## src/rtl/decoder3x8_seq.sv

```systemverilog
// rtl/decoder3x8_seq.sv - queued 3-to-8 decoder replaying each code as a held one-hot word
// Codes enter through a small pointer-wrapped FIFO; a three-state sequencer drives, gaps and idles.
module decoder3x8_seq #(
  parameter int HOLD  = 4,
  parameter int GAP   = 1,
  parameter int DEPTH = 2
) (
  input  logic       clk,
  input  logic       rst_n,
  input  logic       in_valid,
  output logic       in_ready,
  input  logic [2:0] in_code,
  output logic [7:0] y,
  output logic       y_valid,
  output logic       done,
  output logic       busy
);

  localparam int AW   = $clog2(DEPTH);
  localparam int CMAX = (HOLD > GAP) ? HOLD : GAP;
  localparam int CW   = (CMAX > 1) ? $clog2(CMAX) : 1;

  localparam logic [1:0] S_IDLE  = 2'd0;
  localparam logic [1:0] S_DRIVE = 2'd1;
  localparam logic [1:0] S_GAP   = 2'd2;

  localparam logic [CW-1:0] HOLD_LOAD = CW'(HOLD - 1);
  localparam logic [CW-1:0] GAP_LOAD  = (GAP > 0) ? CW'(GAP - 1) : '0;

  logic [1:0]    state_q, state_d;
  logic [CW-1:0] cnt_q, cnt_d;
  logic [7:0]    y_q, y_d;
  logic          y_valid_q, y_valid_d;
  logic          done_q, done_d;
  logic [AW:0]   wr_ptr_q, wr_ptr_d;
  logic [AW:0]   rd_ptr_q, rd_ptr_d;
  logic [2:0]    mem_q [DEPTH];
  logic [2:0]    mem_d [DEPTH];

  logic       empty;
  logic       full;
  logic       push;
  logic       pop;
  logic [2:0] head;

  // Extra pointer MSB distinguishes full from empty when the index bits match.
  assign empty    = (wr_ptr_q == rd_ptr_q);
  assign full     = (wr_ptr_q[AW] != rd_ptr_q[AW]) &&
                    (wr_ptr_q[AW-1:0] == rd_ptr_q[AW-1:0]);
  assign in_ready = rst_n && !full;
  assign push     = in_valid && in_ready;
  assign head     = mem_q[rd_ptr_q[AW-1:0]];

  always_comb begin
    mem_d = mem_q;
    if (push) begin
      mem_d[wr_ptr_q[AW-1:0]] = in_code;
    end
    wr_ptr_d = wr_ptr_q + (AW+1)'(push);
    rd_ptr_d = rd_ptr_q + (AW+1)'(pop);
  end

  always_comb begin
    state_d = state_q;
    cnt_d   = cnt_q;
    pop     = 1'b0;
    case (state_q)
      S_IDLE: begin
        if (!empty) begin
          pop     = 1'b1;
          state_d = S_DRIVE;
          cnt_d   = HOLD_LOAD;
        end
      end
      S_DRIVE: begin
        if (cnt_q != '0) begin
          cnt_d = cnt_q - CW'(1);
        end else if (GAP > 0) begin
          state_d = S_GAP;
          cnt_d   = GAP_LOAD;
        end else if (!empty) begin
          pop   = 1'b1;
          cnt_d = HOLD_LOAD;
        end else begin
          state_d = S_IDLE;
        end
      end
      S_GAP: begin
        if (cnt_q != '0) begin
          cnt_d = cnt_q - CW'(1);
        end else if (!empty) begin
          pop     = 1'b1;
          state_d = S_DRIVE;
          cnt_d   = HOLD_LOAD;
        end else begin
          state_d = S_IDLE;
        end
      end
      default: begin
        state_d = S_IDLE;
      end
    endcase
  end

  // A pop always loads a fresh word; otherwise DRIVE keeps the current word.
  always_comb begin
    if (pop) begin
      y_d = 8'd1 << head;
    end else if (state_d == S_DRIVE) begin
      y_d = y_q;
    end else begin
      y_d = '0;
    end
    y_valid_d = (state_d == S_DRIVE);
    done_d    = (state_d == S_DRIVE) && (cnt_d == '0);
  end

  always_ff @(posedge clk or negedge rst_n) begin
    if (!rst_n) begin
      state_q   <= S_IDLE;
      cnt_q     <= '0;
      y_q       <= '0;
      y_valid_q <= 1'b0;
      done_q    <= 1'b0;
      wr_ptr_q  <= '0;
      rd_ptr_q  <= '0;
      mem_q     <= '{default: '0};
    end else begin
      state_q   <= state_d;
      cnt_q     <= cnt_d;
      y_q       <= y_d;
      y_valid_q <= y_valid_d;
      done_q    <= done_d;
      wr_ptr_q  <= wr_ptr_d;
      rd_ptr_q  <= rd_ptr_d;
      mem_q     <= mem_d;
    end
  end

  assign y       = y_q;
  assign y_valid = y_valid_q;
  assign done    = done_q;
  assign busy    = (state_q != S_IDLE) || !empty;

endmodule

```

## config.mk

```make
export PLATFORM = asap7
export DESIGN_NAME = decoder3x8_seq
export DESIGN_NICKNAME = d
export VERILOG_FILES = /design/src/rtl/decoder3x8_seq.sv
export SDC_FILE = /design/constraint.sdc
export NUM_CORES = 1
export LEC_CHECK = 0
export BUFFER_PORTS_ARGS = -buffer_cell BUFx2_ASAP7_75t_R
export CAP_MARGIN = 20
export CORE_MARGIN = 0.75
export CORE_UTILIZATION = 56
export CORNER = WC
export CTS_CLUSTER_DIAMETER = 40
export CTS_CLUSTER_SIZE = 12
export DETAILED_ROUTE_END_ITERATION = 16
export PLACE_DENSITY = 0.84
export SLEW_MARGIN = 0
export SYNTH_ARGS = -nofsm -noshare
export SYNTH_HDL_FRONTEND = slang
export SYNTH_SLANG_ARGS = --single-unit
```

## constraint.sdc

```tcl
# times in ps, capacitances in fF
create_clock -name clk -period 440 [get_ports clk]
set_input_delay 88 -clock clk [delete_from_list [all_inputs] [get_ports clk]]
set_output_delay 88 -clock clk [all_outputs]
set_load 0.5 [all_outputs]
```

### Word level (Yosys, flattened, before mapping)

Cells that the tools add are included.

| operators by class | value |
|---|---|
| equality and inequality tests | 7 |
| reduce and logical (&&, ||, !) cells | 12 |
| add/sub/neg operators | 3 |
| mux-type cells | 20 |
| bitwise logic cells | 2 |
| order comparisons | 3 |
| shift-type cells | 1 |

Operator list:

| cell | count |
|---|---|
| $mux 8 | 2 |
| $mux 2 | 6 |
| $mux 3 | 4 |
| $pmux 2 s3 | 2 |
| $shl 1x3->8 const A | 1 |
| $bwmux 6 | 1 |
| $logic_and 1x1->1 | 5 |
| $add 2x1->2 | 2 |
| $eq 2x1->1 const B | 2 |
| $ge 2x2->1 const B | 2 |
| $logic_not 2->1 | 2 |
| $not 1->2 | 2 |
| $reduce_bool 2->1 | 2 |
| $demux 3 s1 | 1 |
| $mux 1 | 3 |
| $eq 2x2->1 | 1 |
| $eq 2x2->1 const B | 1 |
| $logic_not 1->1 | 2 |
| $lt 2x1->1 const B | 1 |
| $ne 2x1->1 const B | 1 |
| $pmux 1 s2 | 1 |
| $sub 2x1->2 const B | 1 |
| $eq 1x1->1 | 1 |
| $logic_or 1x1->1 | 1 |
| $ne 1x1->1 | 1 |

| storage, ports and cells | value |
|---|---|
| logic and storage cells | 57 |
| output and inout port bits | 12 |
| bits in registers | 24 |
| input bits | 6 |

### Depth between registers and ports, before layout

Gate-level depths: netlist of run 1.

| logic depth | value |
|---|---|
| word-level depth | 7 |
| depth in mapped cells | 5 |
| gate-level depth less buffers | 4 |

### Worst setup path after synthesis of run 1

No wires, ideal clock.

| timing | value |
|---|---|
| path kind | register to register |
| start | register rd_ptr_q[0] |
| end | register rd_ptr_q[1] |
| arrival time | 310.9 ps |
| period minus slack after synthesis | 350.4 ps |
| slack | 89.6 ps |
| buffers on the path | 0 |
| stages on the path, launching flop included | 5 |
| setup time | 39.5 ps |
| data required time | 400.5 ps |
| cell sequence | DFFASRHQNx1 XOR2x2 OA211x2 AND2x2 XNOR2x1 |

| on the way | value |
|---|---|
| word-level cells in the longest chain between the ends | 5 |

Ends and longest elaborated chain:

| element | line | text |
|---|---|---|
| start: declaration | 36 | `logic [AW:0] rd_ptr_q, rd_ptr_d;` |
| start signal: assignment | 135 | `rd_ptr_q <= rd_ptr_d;` |
| $eq 2x2->1 | 47 | `assign empty = (wr_ptr_q == rd_ptr_q);` |
| $mux 1 | 69, 91 |  |
| $mux 1 | 89 | `if (cnt_q != '0) begin` |
| $pmux 1 s2 | 67 | `case (state_q)` |
| $add 2x1->2 * | 60 | `rd_ptr_d = rd_ptr_q + (AW+1)'(pop);` |
| via rd_ptr_d[1] | 36 |  |

The timed path passes the listed nets; every way through them passes the cells marked *.
A chain may end at the register's enable or synchronous reset.

### Worst setup path after layout of run 1

| timing | value |
|---|---|
| start | register rd_ptr_q[0] |
| end | output busy |

| on the way | value |
|---|---|
| word-level cells in the longest chain between the ends | 3 |

Ends and longest elaborated chain:

| element | line | text |
|---|---|---|
| $eq 2x2->1 | 47 |  |
| $logic_not 1->1 | 143 | `assign busy = (state_q != S_IDLE) \|\| !empty;` |
| $logic_or 1x1->1 | 143 |  |
| end: declaration | 16 | `output logic busy` |

No other way between the ends.

==> metrics.yaml, run 1 <==
placement:
  gp_congestion: 0.483
  io_buffer_count: 17
  dp_hpwl_um: 194
  place_area_um2: 20.6
synth:
  synth.cell_area_um2: 17.4
  synth_cell_types: 28
  synth_top_area_share: 0.501
  yosysWarnings: 1
  synth_common_cells: "DFFASRHQNx1 (23), INVx1 (14), NAND2x1 (11)"
  syn_area_per_cell_um2: 0.160
  yosysTopAreaCell: "DFFASRHQNx1"
  synth_top_cells_by_area: "DFFASRHQNx1 (50%), OAI22x1 (6.7%), NAND2x1 (5.5%), OA21x2 (4.7%), AO21x1 (3.5%)"
  synth_ff_type: "DFFASRHQNx1"
  ys_seq_elements: 23
  synth.most_common_cell: "DFFASRHQNx1"
  async_flop_share: 1.00
  synthCells: 109
  ys_seq_area_frac: 0.501
clocking:
  clockBufferDepth: 2
  h-tree-depth: 1
  clkTransAtPathRegs_ps: 60
  cts_tree: "built"
  insertion_delay_ps: 72
  numClockSinks: 23
  numCtsBuffers: 3
  cts-root-buf: "BUFx2"
grt:
  first_global_vias: 1083
  grt_pass1_wl_um: 461
  overflow: 0
  track_usage: 0.0713
  grt_max_degree: 15
worst_hold_path:
  hp-class: "in -> async"
final_layout:
  drive_above_1_share: 0.391
  syn_to_final_growth_pct: 24.6
  fillers: 158
  fin_util: 0.721
  num_antenna_cells: 0
  postLayoutCellArea_um2: 21.7
  fin_nets: 168
worst_setup_path:
  start_kind: "flop"
  path_cells: "XOR2x2, OR4x2, BUFx3"
  crit_slowest_cell: "DFFASRHQNx1"
  critPathKind: "reg -> out"
  required_ps: 352
  max_stage_delay_ps: 108
  rr_startpoint: "rd_ptr_q[0]"
  arrival_ps: 335
  crit_fanout: 4
  cp-startpoint: "rd_ptr_q[0]"
  cp-end-kind: "output pin"
floorplanning:
  dieArea_um2: 50.0
  core-area_um2: 30.0
  die_w_um: 7.07
  initial_core_util: 0.579
  fp-row-count: 20
  chipHeight_um: 7.07
  io_pins: 18
routing:
  detail_route.first_pass.iterations: 2
  drt_iter0_drc: 42
  remaining_drc_errors: 0
  antenna_left: 0
  wire_per_inst_um: 1.28
  vias: 1128
  wirelength_um: 258
  vias_per_cell: 5.61
timing:
  rsz0062_at_grt: "no"
  min_period_ps: 423
  worst_slew_pin_slew_ps: 173
  fin_crit_sh: 0.962
  hold_violations: 0
  clock_skew_ps: 8.50
  fmax_mhz: 2360
  finalSetupViolCount: 0
  drv_slew: 0
  fin_setup_tns_ps: 0
  relSlewSlack: 0.458
power:
  power.density_nw_per_um2: 12900
  p_leak_uw: 0.191
  finalPower_uw: 279
  peakVddDrop_mv: 9.16
status:
  status: "finished, final reports clean"
flow_run:
  cap_violations: 0
-- worst max-delay path, delay by kind of cell, from the launching register on --
family | cells | cell delay [ps]
buf+inv | 1 | 29
flops | 1 | 108
xor+xnor | 1 | 56
simple gates | 1 | 69
-- kinds of logic (layout without fill, tap and decap cells) --
| kind of cell | after synthesis | count (layout) | share of synthesized area |
|---|---|---|---|
| compound gates | 32 | 32 | 0.221 |
| simple gates | 29 | 29 | 0.158 |
| flops | 23 | 23 | 0.501 |
| buf+inv | 17 | 47 | 0.0520 |
| xor+xnor | 7 | 7 | 0.0654 |
| other cells | 1 | 23 | 0.00251 |
-- per-stage QoR --
step | cells | hold slack [ps] | worst slack, ps
5_1_grt | 201 | 5.73 | 0.720
6_report | 201 | 10.2 | 16.7
3_3_place_gp | 187 | 82.7 | 70.7
4_1_cts | 196 | 9.05 | 3.58
2_1_floorplan | 131 | 59.8 | 89.6
3_5_place_dp | 187 | 84.2 | 68.0
-- registers in the layout (all words and copies together) (netlist names) --
name / count
y: 8
mem_q: 6
cnt_q: 2
rd_ptr_q: 2
state_q: 2
wr_ptr_q: 2
done: 1
-- where the power goes --
group          internal, µW  switching, µW
Clock                  7.22           14.0
Sequential             75.9           17.6
Combinational          85.2           78.8
-- worst paths after layout --
check	slack, ps	depth (start not counted)	endpoint
min in group clk	40	2	mem_q[4]
min	10	1	mem_q[0]
max in group asynchronous	316	2	state_q[1]
max	17	3	busy
max reg2reg	73	5	y[7]
min reg2reg	81	1	y[1]
-- cells in the final DEF (no fill, tap or decap), types with 6 or more instances in the layout --
cell          n
TIEHIx1      23
DFFASRHQNx1  23
BUFx2        29
INVx1        14
NAND2x1      11
AO21x1        7
AND2x2        6
OA21x2        8
OAI22x1       8
-- layer usage --
metal | GRT usage | wire length [µm] | up-vias
M7 | 0 | 0 | -
M2 | 0.152 | 101 | 633
M6 | 0 | 0 | 0
M5 | 0.0287 | 8 | 0
M4 | 0.0218 | 15 | 11
M1 | - | - | 445
M3 | 0.148 | 133 | 39
-- repair_timing --
action / in CTS / in global routing
setup buffers: 5 / 5
gates resized for setup: 0 / 1
endpoints found under the setup margin: 2 / 1
gates cloned: 0 / 0
pin swaps: 0 / 3
hold buffers: 0 / 0
-- cell type report --
type	count	area, µm²	share of cell area
Timing Repair Buffer	28	2.08	0.0962
Sequential cell	23	8.72	0.402
Clock buffer	4	0.292	0.0135
Tie cell	23	1.01	0.0464
Multi-Input combinational cell	68	7.73	0.357
Tap cell	40	1.17	0.0538
Inverter	15	0.671	0.0310
Power figures use the tool's default switching activity.
==> run 2: changes to the inputs <==
==> constraint.sdc (replaced) <==
# times in ps, capacitances in fF
create_clock -name clk -period 440 [get_ports clk]
set_input_delay 88 -clock clk [delete_from_list [all_inputs] [get_ports clk]]
set_output_delay 88 -clock clk [all_outputs]
set_load 1 [all_outputs]
==> run 2 against run 1 <==
Effect of this change: utilization increased by 0.24 points; die area unchanged; sequential cell count unchanged; critical path depth increased by 1; non-clock buffer count increased by 1; critical endpoint is now in_ready; largest power group unchanged; highest routed layer unchanged.
==> metrics.yaml, run 2 (same netlist as run 1, synthesis figures left out) <==
final_layout:
  final_common_cell: "BUFx2"
  regArea_um2: 8.72
  syn_to_final_growth_pct: 25.0
  multi_input_area_um2: 7.73
  layout_common_cells: "BUFx2 (30), DFFASRHQNx1 (23), TIEHIx1 (23)"
  final_cells: 202
  fillers: 139
  largest_reg_flops: 8
  fin_nets: 169
  num_antenna_cells: 0
  drive_above_1_share: 0.395
timing:
  min_period_ps: 428
  fmax_mhz: 2330
  fin_crit_sh: 0.974
  drv_slew: 0
  hold_violations: 0
  relSlewSlack: 0.458
  worst_slew_pin_slew_ps: 174
  clock_skew_ps: 7.02
  finalSetupViolCount: 0
worst_setup_path:
  required_ps: 352
  cp-end-kind: "output pin"
  path_cells: "BUFx3, XNOR2x2, OA21x2, BUFx2"
  critPathKind: "reg -> out"
  arrival_ps: 340
  max_stage_delay_ps: 116
  start_kind: "flop"
  crit_fanout: 3
  crit_slowest_cell: "DFFASRHQNx1"
power:
  finalPower_uw: 284
  p_leak_uw: 0.192
  power.density_nw_per_um2: 13100
  peakVddDrop_mv: 8.72
status:
  status: "finished, final reports clean"
flow_run:
  cap_violations: 0
grt:
  first_global_vias: 1065
  grt_max_degree: 15
  grt_pass1_wl_um: 467
  track_usage: 0.0735
  overflow: 0
placement:
  io_buffer_count: 17
  gp_congestion: 0.481
  dp_cells: 187
  dp_hpwl_um: 194
routing:
  remaining_drc_errors: 0
  detail_route.first_pass.iterations: 4
  vias: 1128
  wire_per_inst_um: 1.35
  wirelength_um: 272
  drt_iter0_drc: 24
  antenna_left: 0
  vias_per_cell: 5.58
floorplanning:
  dieArea_um2: 50.0
  die_w_um: 7.07
  io_pins: 18
  initial_core_util: 0.579
  chipHeight_um: 7.07
  core-area_um2: 30.0
  fp-row-count: 20
clocking:
  h-tree-depth: 1
  clkTransAtPathRegs_ps: 59
  numClockSinks: 23
  postCtsHoldBufs: 0
  cts_tree: "built"
  numCtsBuffers: 3
  cts-root-buf: "BUFx2"
  clockBufferDepth: 2
  insertion_delay_ps: 71
worst_hold_path:
  hp-class: "in -> async"
run 2: changes by cell type in the layout (fill, tap and decap cells not counted), sizes merged:
cell	before	now
BUF	32	33
run 2: worst paths after layout:
check | start | to | slack, ps | cells past startpoint
max | wr_ptr_q[1] | in_ready | 12 | 4
min | rst_n | rd_ptr_q[1] | 10 | 1
max reg2reg | wr_ptr_q[1] | y[1] | 72 | 5
min reg2reg | y[1] | y[1] | 81 | 1
max in group asynchronous | rst_n | y[0] | 317 | 2
min in group clk | in_code[1] | mem_q[4] | 42 | 2
run 2: layout make-up:
cell class / count / area share
clock buffer: 4 / 0.0134
inverter: 15 / 0.0309
multi-input combinational: 68 / 0.355
sequential: 23 / 0.401
tap: 40 / 0.0537
tie: 23 / 0.0463
timing repair buffer: 29 / 0.0993
run 2: per-layer routing:
layer	global-route usage	routed length, µm
M2	0.156	98
M3	0.150	143
M7	0	0
M4	0.0244	21
M6	0	0
M5	0.0313	8
run 2: critical path, delay by kind of cell (launching register included):
kind,cells,cell delay (ps)
AOI/OAI and AO/OA,1,40
DFF,1,116
xor gates and xnor gates,1,42
buffers and inverters,2,72
run 2: what timing repair did:
action / in CTS / in global routing
setup buffers: 6 / 5
cloned: 0 / 0
pin swaps: 0 / 3
gates resized for setup: 0 / 2
endpoints found under the setup margin: 2 / 2
run 2: through the flow:
| step | cell area (µm²) | worst slack (ps) | utilization | setup TNS [ps] | hold WS [ps] |
|---|---|---|---|---|---|
| after floorplan | 18.4 | 89.6 | - | 0 | 59.8 |
| after global placement | 20.6 | 69.0 | 0.686 | 0 | 82.7 |
| after detailed placement | 20.6 | 65.8 | 0.686 | 0 | 83.6 |
| after CTS | 21.3 | 1.96 | 0.711 | 0 | 10.5 |
| after global routing | 21.7 | -0.852 | 0.724 | -1.49 | 3.85 |
| final | 21.7 | 11.6 | 0.724 | 0 | 9.96 |
run 2: report_power, final:
group	internal, µW	switching [µW]
combinational	87.0	82.3
clock	7.23	14.1
sequential	75.9	17.7
==> run 3: changes to the inputs <==
--- a/config.mk
+++ b/config.mk
@@ -7,7 +7,7 @@
 export LEC_CHECK = 0
 export BUFFER_PORTS_ARGS = -buffer_cell BUFx2_ASAP7_75t_R
 export CAP_MARGIN = 20
-export CORE_MARGIN = 0.75
+export CORE_MARGIN = 3
 export CORE_UTILIZATION = 56
 export CORNER = WC
 export CTS_CLUSTER_DIAMETER = 40
==> run 3 against run 2 <==
Effect of this change: highest routed layer unchanged; clock power is essentially flat; register-to-register slack gained 3 ps; worst setup slack lost 0.61 ps; count of clock-buffer cells in the layout is the same.
==> metrics.yaml, run 3 (same netlist as run 1, synthesis figures left out) <==
status:
  status: "finished, final reports clean"
floorplanning:
  dieArea_um2: 134
  core-area_um2: 28.3
  chipHeight_um: 11.6
  die_w_um: 11.6
  fp-row-count: 19
  io_pins: 18
  initial_core_util: 0.616
clocking:
  numCtsBuffers: 3
  cts_tree: "built"
  insertion_delay_ps: 71
  h-tree-depth: 1
  postCtsHoldBufs: 0
  clockBufferDepth: 2
  clkTransAtPathRegs_ps: 57
  numClockSinks: 23
  cts-root-buf: "BUFx2"
timing:
  drv_slew: 0
  fin_crit_sh: 0.975
  hold_violations: 0
  relSlewSlack: 0.453
  clock_skew_ps: 6.52
  worst_slew_pin_slew_ps: 175
  fmax_mhz: 2330
  min_period_ps: 429
  fin_setup_tns_ps: 0
  rsz0062_at_grt: "no"
  finalSetupViolCount: 0
worst_setup_path:
  r2r_end: "y[1]"
  rr_startpoint: "rd_ptr_q[0]"
  crit_fanout: 4
  arrival_ps: 341
  ff2ff_path_depth: 5
  critPathKind: "reg -> out"
  max_stage_delay_ps: 109
  crit_slowest_cell: "DFFASRHQNx1"
  ff2ff_setup_slack_ps: 75
  path_cells: "XOR2x2, OR4x2, BUFx3"
  start_kind: "flop"
  cp-end-kind: "output pin"
  required_ps: 352
routing:
  wire_per_inst_um: 1.59
  drt_iter0_drc: 8
  route.m3.wl_um: 153
  wirelength_um: 313
  detail_route.first_pass.iterations: 2
  m2Wirelength_um: 116
  wl_m4_um: 34
  antenna_left: 0
  vias: 1172
  vias_per_cell: 5.95
  remaining_drc_errors: 0
power:
  seq_power_share: 0.330
  swShare: 0.406
  peakVddDrop_mv: 8.60
  clkPwrFrac: 0.075
  internal_power_uw: 167
  finalPower_uw: 281
  p_leak_uw: 0.190
  power.density_nw_per_um2: 13100
  combPwrFrac: 0.595
  p_switching_uw: 114
grt:
  grt_pass1_wl_um: 508
  grt_max_degree: 16
  first_global_vias: 1053
  track_usage: 0.0285
  overflow: 0
placement:
  gp_congestion: 0.480
  dp_hpwl_um: 245
  dp_cells: 185
  io_buffer_count: 17
worst_hold_path:
  hp-class: "in -> async"
final_layout:
  final_cells: 197
  syn_to_final_growth_pct: 23.5
  fillers: 147
  largest_reg_flops: 8
  drive_above_1_share: 0.384
  num_antenna_cells: 0
  layout_common_cells: "BUFx2 (26), DFFASRHQNx1 (23), TIEHIx1 (23)"
  final_common_cell: "BUFx2"
  fin_nets: 166
flow_run:
  cap_violations: 0
## run 3: changes by cell type in the layout (fill, tap and decap cells not counted)
cell	previous run	this run
BUFx3	3	4
BUFx2	30	26
## run 3: critical path: cells and delay by family, from the launching register on
kind                   cells  cell delay [ps]
AND/OR/NAND/NOR            1               70
buffers and inverters      1               31
flip-flops                 1              109
XOR/XNOR                   1               60
## run 3: layer usage
metal | track usage | up-vias | share of wire
M1 | - | 441 | -
M2 | 0.0621 | 645 | 0.37
M3 | 0.0542 | 75 | 0.49
M4 | 0.0150 | 11 | 0.11
M5 | 0.00800 | 0 | 0.029
M6 | 0 | 0 | 0
M7 | 0 | - | 0
## run 3: worst max-delay path by stage
stage	cells after the start	end	from	slack [ps]
CTS	3	busy	wr_ptr_q[0]	2
global placement	3	busy	rd_ptr_q[0]	68
detailed placement	3	busy	rd_ptr_q[0]	66
floorplan	4	rd_ptr_q[1]	rd_ptr_q[0]	90
global route	3	busy	wr_ptr_q[1]	2
finish	3	busy	wr_ptr_q[1]	11
## run 3: repair_timing
action                                  4_1_cts  5_1_grt
endpoints found under the setup margin        2        1
pin swaps                                     0        3
setup buffers                                 6        2
resized for setup                             0        2
## run 3: power groups by stage
stage	Sequential, µW	Combinational, µW	Clock, µW
2_1_floorplan	95.9	130	0
3_3_place_gp	99.6	147	0
3_5_place_dp	100	149	0
4_1_cts	92.7	163	21.5
5_1_grt	94.5	176	22.8
6_report	92.9	167	21.1
## run 3: final cells by class
type,instances,area [µm²],share of cell area
tie cells,23,1.01,0.0468
clock buffers,4,0.292,0.0136
multi-input cells,68,7.73,0.360
inverters,15,0.671,0.0312
flip-flops and latches,23,8.72,0.406
well taps,38,1.11,0.0516
repair buffers,26,1.95,0.0910
## run 3: per-stage QoR
step	util	worst slack [ps]	cell area [µm²]	hold slack [ps]
finish	0.760	11.0	21.5	14.0
global route	0.760	1.55	21.5	11.0
detailed placement	0.727	65.6	20.5	83.5
CTS	0.754	2.24	21.3	13.0
floorplan	-	89.6	18.4	59.8
global placement	0.727	67.8	20.5	82.8
